===== src/rtl/zrb_uart_rx.sv =====
// 8N1 UART receiver: 2-FF synchronized input, tick-divided oversampling, single mid-bit sample.
// Emits a one-clock valid strobe per good frame, or a frame_error strobe when the stop bit reads low.
module zrb_uart_rx #(
    parameter int unsigned INPUT_CLK  = 25000000,
    parameter int unsigned BAUD       = 9600,
    parameter int unsigned OVERSAMPLE = 16
) (
    input  logic       clk,
    input  logic       reset_n,
    input  logic       rx,
    output logic [7:0] data,
    output logic       valid,
    output logic       frame_error,
    output logic       busy
);

    localparam int unsigned DIV   = (INPUT_CLK + BAUD * OVERSAMPLE / 2) / (BAUD * OVERSAMPLE);
    localparam int unsigned DIV_W = (DIV > 1) ? $clog2(DIV) : 1;
    localparam int unsigned SMP_W = $clog2(OVERSAMPLE);

    typedef enum logic [1:0] {
        IDLE,
        START,
        DATA,
        STOP
    } state_t;

    state_t             state_q, state_d;
    logic               rx_meta_q, rx_s_q, rx_prev_q;
    logic [DIV_W-1:0]   div_q, div_d;
    logic [SMP_W-1:0]   smp_q, smp_d;
    logic [2:0]         bit_q, bit_d;
    logic [7:0]         shift_q, shift_d;
    logic [7:0]         data_q, data_d;
    logic               valid_q, valid_d;
    logic               fe_q, fe_d;
    logic               tick;

    always_ff @(posedge clk or negedge reset_n) begin
        if (!reset_n) begin
            rx_meta_q <= 1'b1;
            rx_s_q    <= 1'b1;
            rx_prev_q <= 1'b1;
            state_q   <= IDLE;
            div_q     <= '0;
            smp_q     <= '0;
            bit_q     <= '0;
            shift_q   <= '0;
            data_q    <= '0;
            valid_q   <= 1'b0;
            fe_q      <= 1'b0;
        end else begin
            rx_meta_q <= rx;
            rx_s_q    <= rx_meta_q;
            rx_prev_q <= rx_s_q;
            state_q   <= state_d;
            div_q     <= div_d;
            smp_q     <= smp_d;
            bit_q     <= bit_d;
            shift_q   <= shift_d;
            data_q    <= data_d;
            valid_q   <= valid_d;
            fe_q      <= fe_d;
        end
    end

    always_comb begin
        state_d = state_q;
        div_d   = div_q;
        smp_d   = smp_q;
        bit_d   = bit_q;
        shift_d = shift_q;
        data_d  = data_q;
        valid_d = 1'b0;
        fe_d    = 1'b0;
        tick    = (div_q == DIV_W'(DIV - 1));

        // Divider and sample counter free-run while a frame is in progress; IDLE holds them at zero
        // so the first tick after the start edge lands exactly DIV clocks later.
        if (state_q != IDLE) begin
            div_d = tick ? '0 : div_q + DIV_W'(1);
            if (tick) begin
                smp_d = smp_q + SMP_W'(1);
            end
        end

        case (state_q)
            IDLE: begin
                div_d = '0;
                smp_d = '0;
                bit_d = '0;
                if (rx_prev_q && !rx_s_q) begin
                    state_d = START;
                end
            end
            START: begin
                if (tick && smp_q == SMP_W'(OVERSAMPLE / 2 - 1)) begin
                    if (rx_s_q) begin
                        state_d = IDLE;
                    end else begin
                        state_d = DATA;
                        smp_d   = '0;
                    end
                end
            end
            DATA: begin
                if (tick && smp_q == '1) begin
                    shift_d = {rx_s_q, shift_q[7:1]};
                    bit_d   = bit_q + 3'd1;
                    if (bit_q == 3'd7) begin
                        state_d = STOP;
                    end
                end
            end
            STOP: begin
                if (tick && smp_q == '1) begin
                    if (rx_s_q) begin
                        data_d  = shift_q;
                        valid_d = 1'b1;
                    end else begin
                        fe_d = 1'b1;
                    end
                    state_d = IDLE;
                end
            end
            default: state_d = IDLE;
        endcase
    end

    assign data        = data_q;
    assign valid       = valid_q;
    assign frame_error = fe_q;
    assign busy        = (state_q != IDLE);

endmodule

===== config.mk =====
export PLATFORM = ihp-sg13g2
export DESIGN_NAME = zrb_uart_rx
export DESIGN_NICKNAME = d
export VERILOG_FILES = /design/src/rtl/zrb_uart_rx.sv
export SDC_FILE = /design/constraint.sdc
export NUM_CORES = 1
export LEC_CHECK = 0
export BUFFER_PORTS_ARGS = -buffer_cell sg13g2_buf_2
export CAP_MARGIN = 40
export CORE_MARGIN = 20
export CORE_UTILIZATION = 52
export DETAILED_ROUTE_END_ITERATION = 12
export GPL_TIMING_DRIVEN = 0
export MAX_ROUTING_LAYER = Metal4
export PLACE_DENSITY = 0.86
export SETUP_SLACK_MARGIN = 0.4
export SLEW_MARGIN = 40
export SYNTH_ARGS = -nofsm -noshare
export SYNTH_HDL_FRONTEND = slang
export SYNTH_SLANG_ARGS = --single-unit
export TNS_END_PERCENT = 20

===== constraint.sdc =====
create_clock -name clk -period 1.2 [get_ports clk]
set_input_delay 0.06 -clock clk [delete_from_list [all_inputs] [get_ports clk]]
set_output_delay 0.06 -clock clk [all_outputs]
set_load 0.005 [all_outputs]

After elaboration in Yosys (flattened, before gate mapping):

Index checks and enable logic that the tools add are counted.

* input bits: 3
* word-level logic and storage cells: 61
* register bits: 38

* add/sub/neg operators: 3
* reductions and logical operators: 12
* mux-type cells: 23
* equality and inequality tests: 12

Operator list (count)
* 8-bit two-way mux: 3
* 4-bit two-way mux: 4
* 2-bit two-way mux: 6
* 2-bit != test (second input constant): 5
* 8-bit by 1-bit adder with 8-bit output (second input constant): 1
* 8-bit equality test (second input constant): 1
* 2-bit case mux with 4 select lines: 1
* 4-bit case mux with 2 select lines: 1
* 1-bit two-way mux: 6
* 3-bit case mux with 2 select lines: 1
* 2-bit nonzero test: 3
* 5-bit AND reduction: 1
* 4-bit by 1-bit adder with 4-bit output (second input constant): 1
* 2-bit equality test (second input constant): 2
* 4-bit by 3-bit equality test with 1-bit output (second input constant): 1
* 4-bit equality test (second input constant): 1
* 2-bit AND reduction: 2
* 3-bit by 1-bit adder with 3-bit output (second input constant): 1
* 3-bit equality test (second input constant): 1
* 1-bit logical AND: 3
* 3-bit two-way mux: 1
* 3-bit AND reduction: 1
* 2-bit by 1-bit equality test with 1-bit output (second input constant): 1
* 2-bit zero test: 1
* 1-bit zero test: 1

Logic depth before layout (Yosys ltp):

Gate-level depths: netlist of run 1.

* depth in word-level cells: 6
* mapped depth: 5
* gate-level depth less buffers: 4

Worst setup path before layout of run 1:

No wires, ideal clock.

* path type: flip-flop to flip-flop
* start point: reg div_q[5]
* end point: reg shift_q[7]
* setup slack: 43 ps
* required time: 1078 ps
* stages on the path, launching flop included: 5
* clock period less this slack: 1157 ps
* library setup time: 122 ps
* arrival time: 1035 ps
* path through: dfrbpq_1 > nor2b_2 > nand4_1 > nor3_2 > mux2_1

* longest elaborated chain between the ends: 3

RTL lines
* from (decl): line 30 `logic [DIV_W-1:0] div_q, div_d;`
* from (signal assigned): line 57 `div_q <= div_d;`
* 8-bit equality test: line 76 `tick = (div_q == DIV_W'(DIV - 1));`
* 1-bit logical AND: line 107 `if (tick && smp_q == '1) begin`
* 2-bit AND reduction (no line)
* to (signal assigned): line 60 `shift_q <= shift_d;`
* to (decl): line 33 `logic [7:0] shift_q, shift_d;`

No other way between the ends.
A chain may end at the register's enable or synchronous reset.

Final worst setup path of run 1:

* start point: reg div_q[1]
* end point: reg shift_q[0]

Same word-level chain as after synthesis.

==> results of run 1 <==
[worst max path at each step]
stage,end,slack (ps),depth (start not counted)
floorplan,shift_q[7],70,4
global placement,shift_q[6],-120,4
detailed placement,data[6],-180,6
CTS,data[6],90,7
global route,frame_error,30,6
finish,shift_q[0],100,7
[through the flow]
step	setup WS [ps]	total power [W]	setup TNS (ps)
finish	95.0	0.00265	0
global route	34.6	0.00273	0
CTS	94.8	0.00265	0
detailed placement	-184	0.00202	-2630
global placement	-120	0.00201	-947
floorplan	67.3	0.00197	0
[sequential cells by signal (all words and copies together), names as in the netlist]
register     count
bit_q            3
data             8
div_q            8
frame_error      1
rx_meta_q        1
rx_prev_q        1
rx_s_q           1
shift_q          8
smp_q            4
state_q          2
valid            1
[cell type report]
| cell class | count | area [um2] |
|---|---|---|
| Fill cell | 255 | 1830 |
| Sequential cell | 38 | 1880 |
| Clock inverter | 2 | 10.9 |
| Inverter | 6 | 32.7 |
| Multi-Input combinational cell | 94 | 1110 |
| Buffer | 4 | 45.4 |
| Clock buffer | 14 | 167 |
| Timing Repair Buffer | 37 | 372 |
[synth_stat cells (all sizes together)]
cell,number,area (um2)
mux2,16,290
or2,2,18.1
or3,2,25.4
nand3,6,54.4
a21oi,4,36.3
and2,3,27.2
nor2b,3,38.1
o21ai,6,54.4
nor3,1,16.3
nor2,12,87.1
nand2,10,72.6
nand2b,1,9.07
or4,4,58.1
xor2,5,72.6
and3,2,25.4
nand4,5,54.4
and4,3,43.5
buf,4,36.3
nor4,2,21.8
inv,6,32.7
a22oi,2,21.7
xnor2,3,43.5
dfrbpq,38,1860
nand3b,1,12.7
a221oi,1,14.5
[power groups by stage]
stage | logic (W) | clock network, W | registers [W]
final | 0.000166 | 0.000616 | 0.00187
after global routing | 0.000182 | 0.000673 | 0.00187
after CTS | 0.000164 | 0.000628 | 0.00186
after detailed placement | 0.000140 | 0 | 0.00189
after global placement | 0.000128 | 0 | 0.00188
after floorplan | 0.0000973 | 0 | 0.00187
[metal layers]
| metal | global-route usage | up-vias | wire (um) |
|---|---|---|---|
| Metal4 | 0 | 0 | 109 |
| Metal1 | - | 632 | - |
| Metal2 | 0.137 | 567 | 2660 |
| Metal5 | - | - | 0 |
| Metal3 | 0.0737 | 24 | 1970 |
[placed cells by master, fill, tap and decap left out, drive strengths merged, types with 3 or more instances in the layout]
| master | count |
|---|---|
| buf | 54 |
| xor2 | 5 |
| nand3 | 6 |
| a21oi | 4 |
| nand4 | 5 |
| inv | 8 |
| nand2 | 10 |
| and4 | 3 |
| or4 | 4 |
| and2 | 3 |
| nor2 | 12 |
| dfrbpq | 38 |
| nor2b | 3 |
| mux2 | 16 |
| o21ai | 6 |
| xnor2 | 3 |
[repair_timing]
action | 4_1_cts | 5_1_grt
setup buffers | 10 | 3
pin swaps | 4 | 2
cloned | 0 | 0
setup endpoints to repair | 36 | 36
gates resized for setup | 17 | 2
hold buffers | 1 | 0
hold endpoints to repair | 1 | 0
[worst max-delay path: cells and delay by family (launching register included)]
family        cells  cell delay, ps
simple gates      3             330
buf+inv           3             310
mux               1             160
flops             1             190
[cell families after synthesis]
family | after synthesis | synth area share
DFF | 38 | 0.615
and+or+nand+nor | 57 | 0.186
buffers and inverters | 10 | 0.0228
muxes | 16 | 0.0959
AOI/OAI and AO/OA | 13 | 0.0419
xor gates and xnor gates | 8 | 0.0383
==> flow_metrics.py, run 1 <==
metrics = {
    "outcome": {
        "status": "finished, final reports clean",
    },
    "global_routing": {
        "track_usage": 0.0707,
        "grt_pass1_vias": 1232,
        "grt_pass1_wl_mm": 7.61,
        "antenna_found_initial": 0,
        "grt_max_degree": 9,
        "grt_overflow_total": 0,
    },
    "logic_synthesis": {
        "ys_types": 26,
        "synth_seq_area_share": 0.615,
        "syn_area_um2": 3030,
        "syn-instance-count": 142,
        "synth-seq-cells": 38,
        "ys_warn_count": 1,
        "avgSynthCellArea_um2": 21.3,
        "syn_nets": 145,
    },
    "power": {
        "p_seq_frac": 0.705,
        "ir_worst_vdd_mv": 6.96,
        "p_switching_w": 0.000425,
        "cellInternalPower_w": 0.00222,
        "power.leakage_nw": 137,
        "clockPowerShare": 0.233,
        "powerDensity_nw_per_um2": 733,
        "combPwrFrac": 0.063,
        "switching_share": 0.160,
    },
    "route": {
        "drc": 0,
        "via_per_inst": 6.27,
        "first_pass_iters": 4,
        "antenna_left": 0,
        "routedWlPerCell_um": 24.3,
        "drt-total-wl_mm": 4.73,
        "num_vias": 1223,
        "drt-initial-drc-count": 64,
    },
    "finish": {
        "final_core_util": 0.664,
        "final_area_um2": 3610,
        "antenna_cells": 0,
        "finalNetCount": 193,
        "stdcell_count": 195,
        "post_route_cells_drive_above_1_share": 0.231,
        "area_delta_synth_final_pct": 19.4,
    },
    "sta": {
        "finalCritPeriodShare": 0.921,
        "min_period_ps": 1100,
        "drv_fanout": 0,
        "tightest_slew_ps": 221,
        "setup_viol": 0,
        "relSlewSlack": 0.912,
        "hold_ws_ps": 143,
        "drv_slew": 0,
        "rsz0062_at_grt": "yes",
        "max_freq_mhz": 905,
        "hold_viol": 0,
        "skew_ps": 7.17,
    },
    "setup_path": {
        "cp.required_ps": 1300,
        "crit_start": "div_q[1]",
        "cp_cell_sequence": "nor2b_2 > nand4_1 > buf_4 > buf_2 > nor3_2 > buf_8 > mux2_1",
        "rr_worst_depth": 7,
        "cp.arrival_ps": 1200,
        "r2r_slack_ps": 100,
        "reg2reg_from": "div_q[1]",
        "path_max_fanout": 8,
        "worstReg2RegEnd": "shift_q[0]",
        "worst-setup-path-type": "register to register",
        "slowest_delay_ps": 190,
        "cpMaxStageDelayCell": "dfrbpq_2",
        "start_kind": "register",
        "critPathCaptureType": "register",
    },
    "place": {
        "io_buffers": 13,
        "place_congestion": 0.609,
        "numPlacedInstances": 165,
        "place_area_um2": 3220,
        "place_hpwl_mm": 3.25,
    },
    "floorplanning": {
        "core-area_um2": 5450,
        "die_h_um": 116,
        "row_count": 19,
        "ios": 14,
        "die-area_um2": 13500,
        "tapCellCount": 0,
        "start_util": 0.556,
        "die_w_um": 116,
    },
    "clock_network": {
        "cts_num_sinks": 38,
        "h-tree-depth": 3,
        "ctsLongestPathBuffers": 2,
        "clk_latency_ps": 220,
        "cts_buffers": 9,
        "cts_tree": "done",
        "cts_root_buf": "buf_4",
        "clk_pin_slew_ps": 40,
    },
    "worst_hold_path": {
        "hold_path_class": "input pin to async pin",
    },
    "job": {
        "maxCapViolCount": 0,
    },
}
(Power assumes the default switching activity.)
==> run 2: changes to the inputs <==
--- a/config.mk
+++ b/config.mk
@@ -5,6 +5,7 @@
 export SDC_FILE = /design/constraint.sdc
 export NUM_CORES = 1
 export LEC_CHECK = 0
+export ABC_AREA = 1
 export BUFFER_PORTS_ARGS = -buffer_cell sg13g2_buf_2
 export CAP_MARGIN = 40
 export CORE_MARGIN = 20
==> run 2 against run 1 <==
The run now ends with negative setup slack unresolved. Synthesized cell count grew 27%. Cell count increased by 24%. Worst setup slack worse by 240 ps. Sequential cell count unchanged. Register-to-register slack worse by 240 ps. Global-route usage increased by 0.18 points. Synthesized area up 0.36%.
==> flow_metrics.py, run 2 <==
metrics = {
    "setup_path": {
        "cp.required_ps": 1300,
        "start_kind": "register",
        "slowest_delay_ps": 200,
        "cpMaxStageDelayCell": "dfrbpq_2",
        "critPathCaptureType": "register",
        "worst-setup-path-type": "register to register",
        "path_common_cell": "buf_1",
        "cp.arrival_ps": 1440,
        "cp_cell_sequence": "nor2_2 > nand2_2 > nor3_2 > buf_1 > buf_1 > buf_1 > buf_1 > buf_1 > buf_1 > buf_1 > buf_1 > buf_2 > nor2_2 > nor3_2",
        "r2r_slack_ps": -140,
        "crit_family": "buffers and inverters",
        "path_max_fanout": 3,
        "crit_buf_inv": 9,
    },
    "clock_network": {
        "ctsLongestPathBuffers": 2,
        "cts_buffers": 9,
        "clk_latency_ps": 220,
        "clk_pin_slew_ps": 40,
        "cts_tree": "done",
        "h-tree-depth": 3,
        "cts_num_sinks": 38,
        "cts_root_buf": "buf_4",
    },
    "sta": {
        "tightest_slew_ps": 253,
        "relSlewSlack": 0.899,
        "max_freq_mhz": 744,
        "skew_ps": 4.83,
        "fin_ws_ps": -144,
        "drv_slew": 0,
        "hold_ws_ps": 193,
        "rsz0062_at_grt": "yes",
        "hold_viol": 0,
        "drv_fanout": 0,
        "setup_viol": 19,
        "finalCritPeriodShare": 1.12,
        "min_period_ps": 1340,
    },
    "logic_synthesis": {
        "synth_top_area_share": 0.613,
        "synthFlopType": "dfrbpq_1",
        "synth_largest_area_cell": "dfrbpq_1",
        "synthTopCellsByCount": "38 x dfrbpq_1, 29 x nor2_1, 28 x nand2_1, 26 x inv_1, 15 x o21ai_1",
        "synth_seq_area_share": 0.613,
        "avgSynthCellArea_um2": 16.8,
        "syn_area_um2": 3040,
        "synthTopCellsByArea": "dfrbpq_1 61%, nor2_1 6.9%, nand2_1 6.7%",
        "ys_types": 20,
        "synth-seq-cells": 38,
        "syn-instance-count": 181,
        "yosysMostFrequentCell": "dfrbpq_1",
        "ys_warn_count": 1,
        "syn_nets": 184,
    },
    "global_routing": {
        "grt_max_degree": 9,
        "track_usage": 0.0724,
        "grt_pass1_vias": 1381,
        "antenna_found_initial": 0,
        "grt_overflow_total": 0,
        "grt_pass1_wl_mm": 7.83,
    },
    "route": {
        "drc": 0,
        "first_pass_iters": 4,
        "routedWlPerCell_um": 21.5,
        "metal3_length_mm": 2.12,
        "num_vias": 1367,
        "wl_metal4_um": 57,
        "via_per_inst": 5.65,
        "drt-total-wl_mm": 5.19,
        "antenna_left": 0,
        "drt-metal2-wl_mm": 3.01,
        "drt-initial-drc-count": 52,
    },
    "place": {
        "numPlacedInstances": 202,
        "place_hpwl_mm": 3.14,
        "io_buffers": 13,
        "pre_cts_ws_ps": -456,
        "place_congestion": 0.605,
    },
    "floorplanning": {
        "die_w_um": 116,
        "die_h_um": 116,
        "row_count": 19,
        "ios": 14,
        "core-area_um2": 5450,
        "die-area_um2": 13600,
        "start_util": 0.558,
        "tapCellCount": 0,
    },
    "finish": {
        "mostFrequentLayoutCell": "dfrbpq_1",
        "multiInputGateArea_um2": 1070,
        "post_route_cells_drive_above_1_share": 0.318,
        "final_cell_mix": "31 x dfrbpq_1, 27 x inv_1, 26 x buf_1, 25 x nand2_1, 22 x nor2_1",
        "stdcell_count": 242,
        "regArea_um2": 1870,
        "finalNetCount": 240,
        "area_delta_synth_final_pct": 27.0,
        "n_fill_cell": 237,
        "antenna_cells": 0,
    },
    "outcome": {
        "violations": "negative setup slack",
        "status": "finished, violations left",
    },
    "power": {
        "powerDensity_nw_per_um2": 735,
        "power.leakage_nw": 128,
        "ir_worst_vdd_mv": 7.25,
    },
    "job": {
        "maxCapViolCount": 0,
    },
    "worst_hold_path": {
        "hold_path_class": "input pin to async pin",
    },
}
## run 2: cell count changes after synthesis, moves of 5 or more
cell / previous run / this run
o21ai_1: 6 / 15
inv_1: 6 / 26
mux2_1: 16 / 0
nor2_1: 12 / 29
nor2_2: 0 / 5
nor3_1: 0 / 10
xor2_1: 5 / 0
a21oi_1: 4 / 9
nand2_1: 10 / 28
## run 2: layout make-up
type	instances	area share
repair buffers	45	0.128
plain buffers	3	0.0240
clock buffers	14	0.0432
inverters	27	0.0399
multi-input cells	113	0.277
clock inverters	2	0.00282
flip-flops and latches	38	0.485
## run 2: stage by stage
step / total power, W / utilization / TNS [ps] / cell area [um2]
floorplan: 0.00209 / - / 0 / 3080
global placement: 0.00214 / 0.587 / -2740 / 3200
detailed placement: 0.00216 / 0.598 / -5810 / 3260
CTS: 0.00278 / 0.678 / -1300 / 3690
global route: 0.00293 / 0.709 / -2480 / 3860
finish: 0.00284 / 0.709 / -1000 / 3860
## run 2: metal layers
metal,vias to the layer above,global-route usage,share of wire
Metal4,0,0,0.011
Metal5,-,-,0
Metal3,18,0.0827,0.41
Metal1,726,-,-
Metal2,623,0.131,0.58
## run 2: where the power goes
group / total [W] / internal [W] / switching, W
clock: 0.000622 / 0.000326 / 0.000296
sequential: 0.00196 / 0.00188 / 0.0000734
combinational: 0.000258 / 0.000115 / 0.000142
total: 0.00284 / 0.00233 / 0.000511
## run 2: kinds of logic after synthesis
kind of cell    Yosys count  share of synthesized area
compound gates           26                     0.0812
buf+inv                  30                     0.0675
flops                    38                      0.613
simple gates             87                      0.239
## run 2: what timing repair did
action                                  4_1_cts  5_1_grt
hold buffers                                  1        0
resized for setup                            19       28
endpoints found under the setup margin       33       44
setup buffers                                17        6
pin swaps                                    10       19
cloned                                        0        0
endpoints found under the hold margin         1        0
## run 2: final timing paths
check	startpoint	end	cells after the start
min in group clk	rx_meta_q	rx_s_q	0
worst max-delay path	div_q[3]	smp_q[1]	14
worst min register to register	rx_meta_q	rx_s_q	0
max in group asynchronous	reset_n	div_q[1]	4
worst max register to register	div_q[3]	smp_q[1]	14
worst min-delay path	reset_n	state_q[1]	2
==> run 3: changes to the inputs <==
--- a/config.mk
+++ b/config.mk
@@ -19,4 +19,4 @@
 export SYNTH_ARGS = -nofsm -noshare
 export SYNTH_HDL_FRONTEND = slang
 export SYNTH_SLANG_ARGS = --single-unit
-export TNS_END_PERCENT = 20
+export TNS_END_PERCENT = 5
==> run 3 against run 2 <==
The flow still finishes with violations (negative setup slack). Clock skew rose by 2.6 ps. Die area did not move. Power rose by 2.0%. Register-to-register slack got worse by 60 ps. Clock power fell by 7.1%. Combinational power rose by 40%. Sequential share of layout area rose by 0.11 points. Wire length rose by 16%. Worst hold slack got worse by 21 ps. First-iteration DRC count rose to 3.0 times the previous value. Sequential cell count did not move. Global-route usage rose by 1.0 points. Largest power group unchanged.
==> flow_metrics.py, run 3 (synthesized netlist as in run 2, its figures left out) <==
metrics = {
    "setup_path": {
        "worst-setup-path-type": "register to register",
        "worstReg2RegEnd": "shift_q[7]",
        "critPathCaptureType": "register",
        "start_kind": "register",
        "cp.arrival_ps": 1490,
        "rr_worst_depth": 11,
        "r2r_slack_ps": -200,
        "reg2reg_from": "div_q[4]",
        "cp.required_ps": 1290,
        "path_max_fanout": 7,
    },
    "outcome": {
        "status": "finished, violations left",
        "violations": "negative setup slack",
    },
    "place": {
        "place_congestion": 0.579,
        "place_hpwl_mm": 3.10,
        "numPlacedInstances": 202,
        "pre_cts_ws_ps": -515,
        "io_buffers": 13,
    },
    "global_routing": {
        "grt_max_degree": 9,
        "antenna_found_initial": 0,
        "grt_overflow_total": 0,
        "grt_pass1_wl_mm": 8.98,
        "grt_pass1_vias": 1428,
        "track_usage": 0.0829,
    },
    "route": {
        "antenna_left": 0,
        "drt-total-wl_mm": 6.02,
        "via_per_inst": 6.08,
        "num_vias": 1507,
        "drc": 0,
        "drt-initial-drc-count": 156,
        "first_pass_iters": 4,
        "routedWlPerCell_um": 24.3,
    },
    "sta": {
        "drv_fanout": 0,
        "drv_slew": 0,
        "fin_ws_ps": -203,
        "relSlewSlack": 0.870,
        "skew_ps": 7.45,
        "rsz0062_at_grt": "yes",
        "max_freq_mhz": 713,
        "tightest_slew_ps": 326,
        "setup-tns-final_ps": -3300,
        "setup_viol": 27,
        "hold_viol": 0,
        "min_period_ps": 1400,
        "finalCritPeriodShare": 1.17,
    },
    "clock_network": {
        "h-tree-depth": 3,
        "cts_buffers": 9,
        "cts_root_buf": "buf_4",
        "clk_latency_ps": 220,
        "ctsLongestPathBuffers": 2,
        "cts_tree": "done",
        "clk_pin_slew_ps": 40,
        "cts_num_sinks": 38,
    },
    "power": {
        "ir_worst_vdd_mv": 4.33,
        "p_total_w": 0.00289,
        "powerDensity_nw_per_um2": 751,
        "power.leakage_nw": 132,
    },
    "floorplanning": {
        "tapCellCount": 0,
        "die_w_um": 116,
        "start_util": 0.558,
        "die_h_um": 116,
        "row_count": 19,
        "die-area_um2": 13600,
        "ios": 14,
        "core-area_um2": 5450,
    },
    "finish": {
        "mostFrequentLayoutCell": "buf_1",
        "antenna_cells": 0,
        "stdcell_count": 248,
        "finalNetCount": 251,
        "final_core_util": 0.707,
        "post_route_cells_drive_above_1_share": 0.282,
        "final_cell_mix": "33 x buf_1, 31 x dfrbpq_1, 26 x inv_1, 26 x nor2_1, 22 x nand2_1",
        "area_delta_synth_final_pct": 26.7,
        "n_fill_cell": 217,
    },
    "worst_hold_path": {
        "hold_path_class": "input pin to async pin",
    },
    "job": {
        "maxCapViolCount": 0,
    },
}
## run 3: routing by layer
layer / vias up / wire length, um / GRT usage / part of all wire
Metal3: 79 / 2290 / 0.0778 / 0.38
Metal5: - / 0 / - / 0
Metal2: 686 / 3100 / 0.169 / 0.52
Metal4: 0 / 623 / 0.00314 / 0.10
Metal1: 742 / - / - / -
## run 3: stage by stage
| step | area [um2] | hold slack [ps] |
|---|---|---|
| final | 3850 | 172 |
| after global routing | 3850 | 170 |
| after CTS | 3680 | 13.0 |
| after detailed placement | 3220 | 171 |
| after global placement | 3160 | 171 |
| after floorplan | 3040 | 111 |
## run 3: repair_timing
item                                   4_1_cts  5_1_grt
endpoints found under the hold margin        1        1
hold buffers                                 1        1
pin swaps                                   16       12
setup buffers                               19       14
gates resized for setup                     27       13
setup endpoints to repair                   33       36
## run 3: how the worst max path moves through the flow
| stage | from | to | slack, ps | cells after the start |
|---|---|---|---|---|
| finish | div_q[4] | shift_q[7] | -200 | 11 |
| global route | div_q[4] | shift_q[0] | -290 | 11 |
| CTS | div_q[1] | shift_q[6] | -70 | 11 |
| detailed placement | div_q[1] | data[2] | -510 | 9 |
| global placement | div_q[1] | data[6] | -300 | 9 |
| floorplan | div_q[1] | shift_q[7] | -20 | 9 |
## run 3: cell type report
type                            count  area, um2  area share
Clock buffer                        9        131      0.0339
Sequential cell                    38       1870       0.487
Timing Repair Buffer               56        541       0.140
Multi-Input combinational cell    113       1050       0.272
Clock inverter                      2       10.9     0.00283
Inverter                           27        156      0.0405
Buffer                              3       92.5      0.0240
## run 3: power breakdown
group          internal [W]  switching, W
logic              0.000149      0.000210
registers           0.00188     0.0000718
clock network      0.000280      0.000298
## run 3: critical path, stage by stage (launching register included)
cell and delay (ps):
dfrbpq_2 210, nor2_2 80, nand2_2 80, nor3_2 130, nand4_1 120, buf_2 120, or2_2 140, buf_8 80
buf_16 70, buf_16 70, buf_1 80, o21ai_1 90
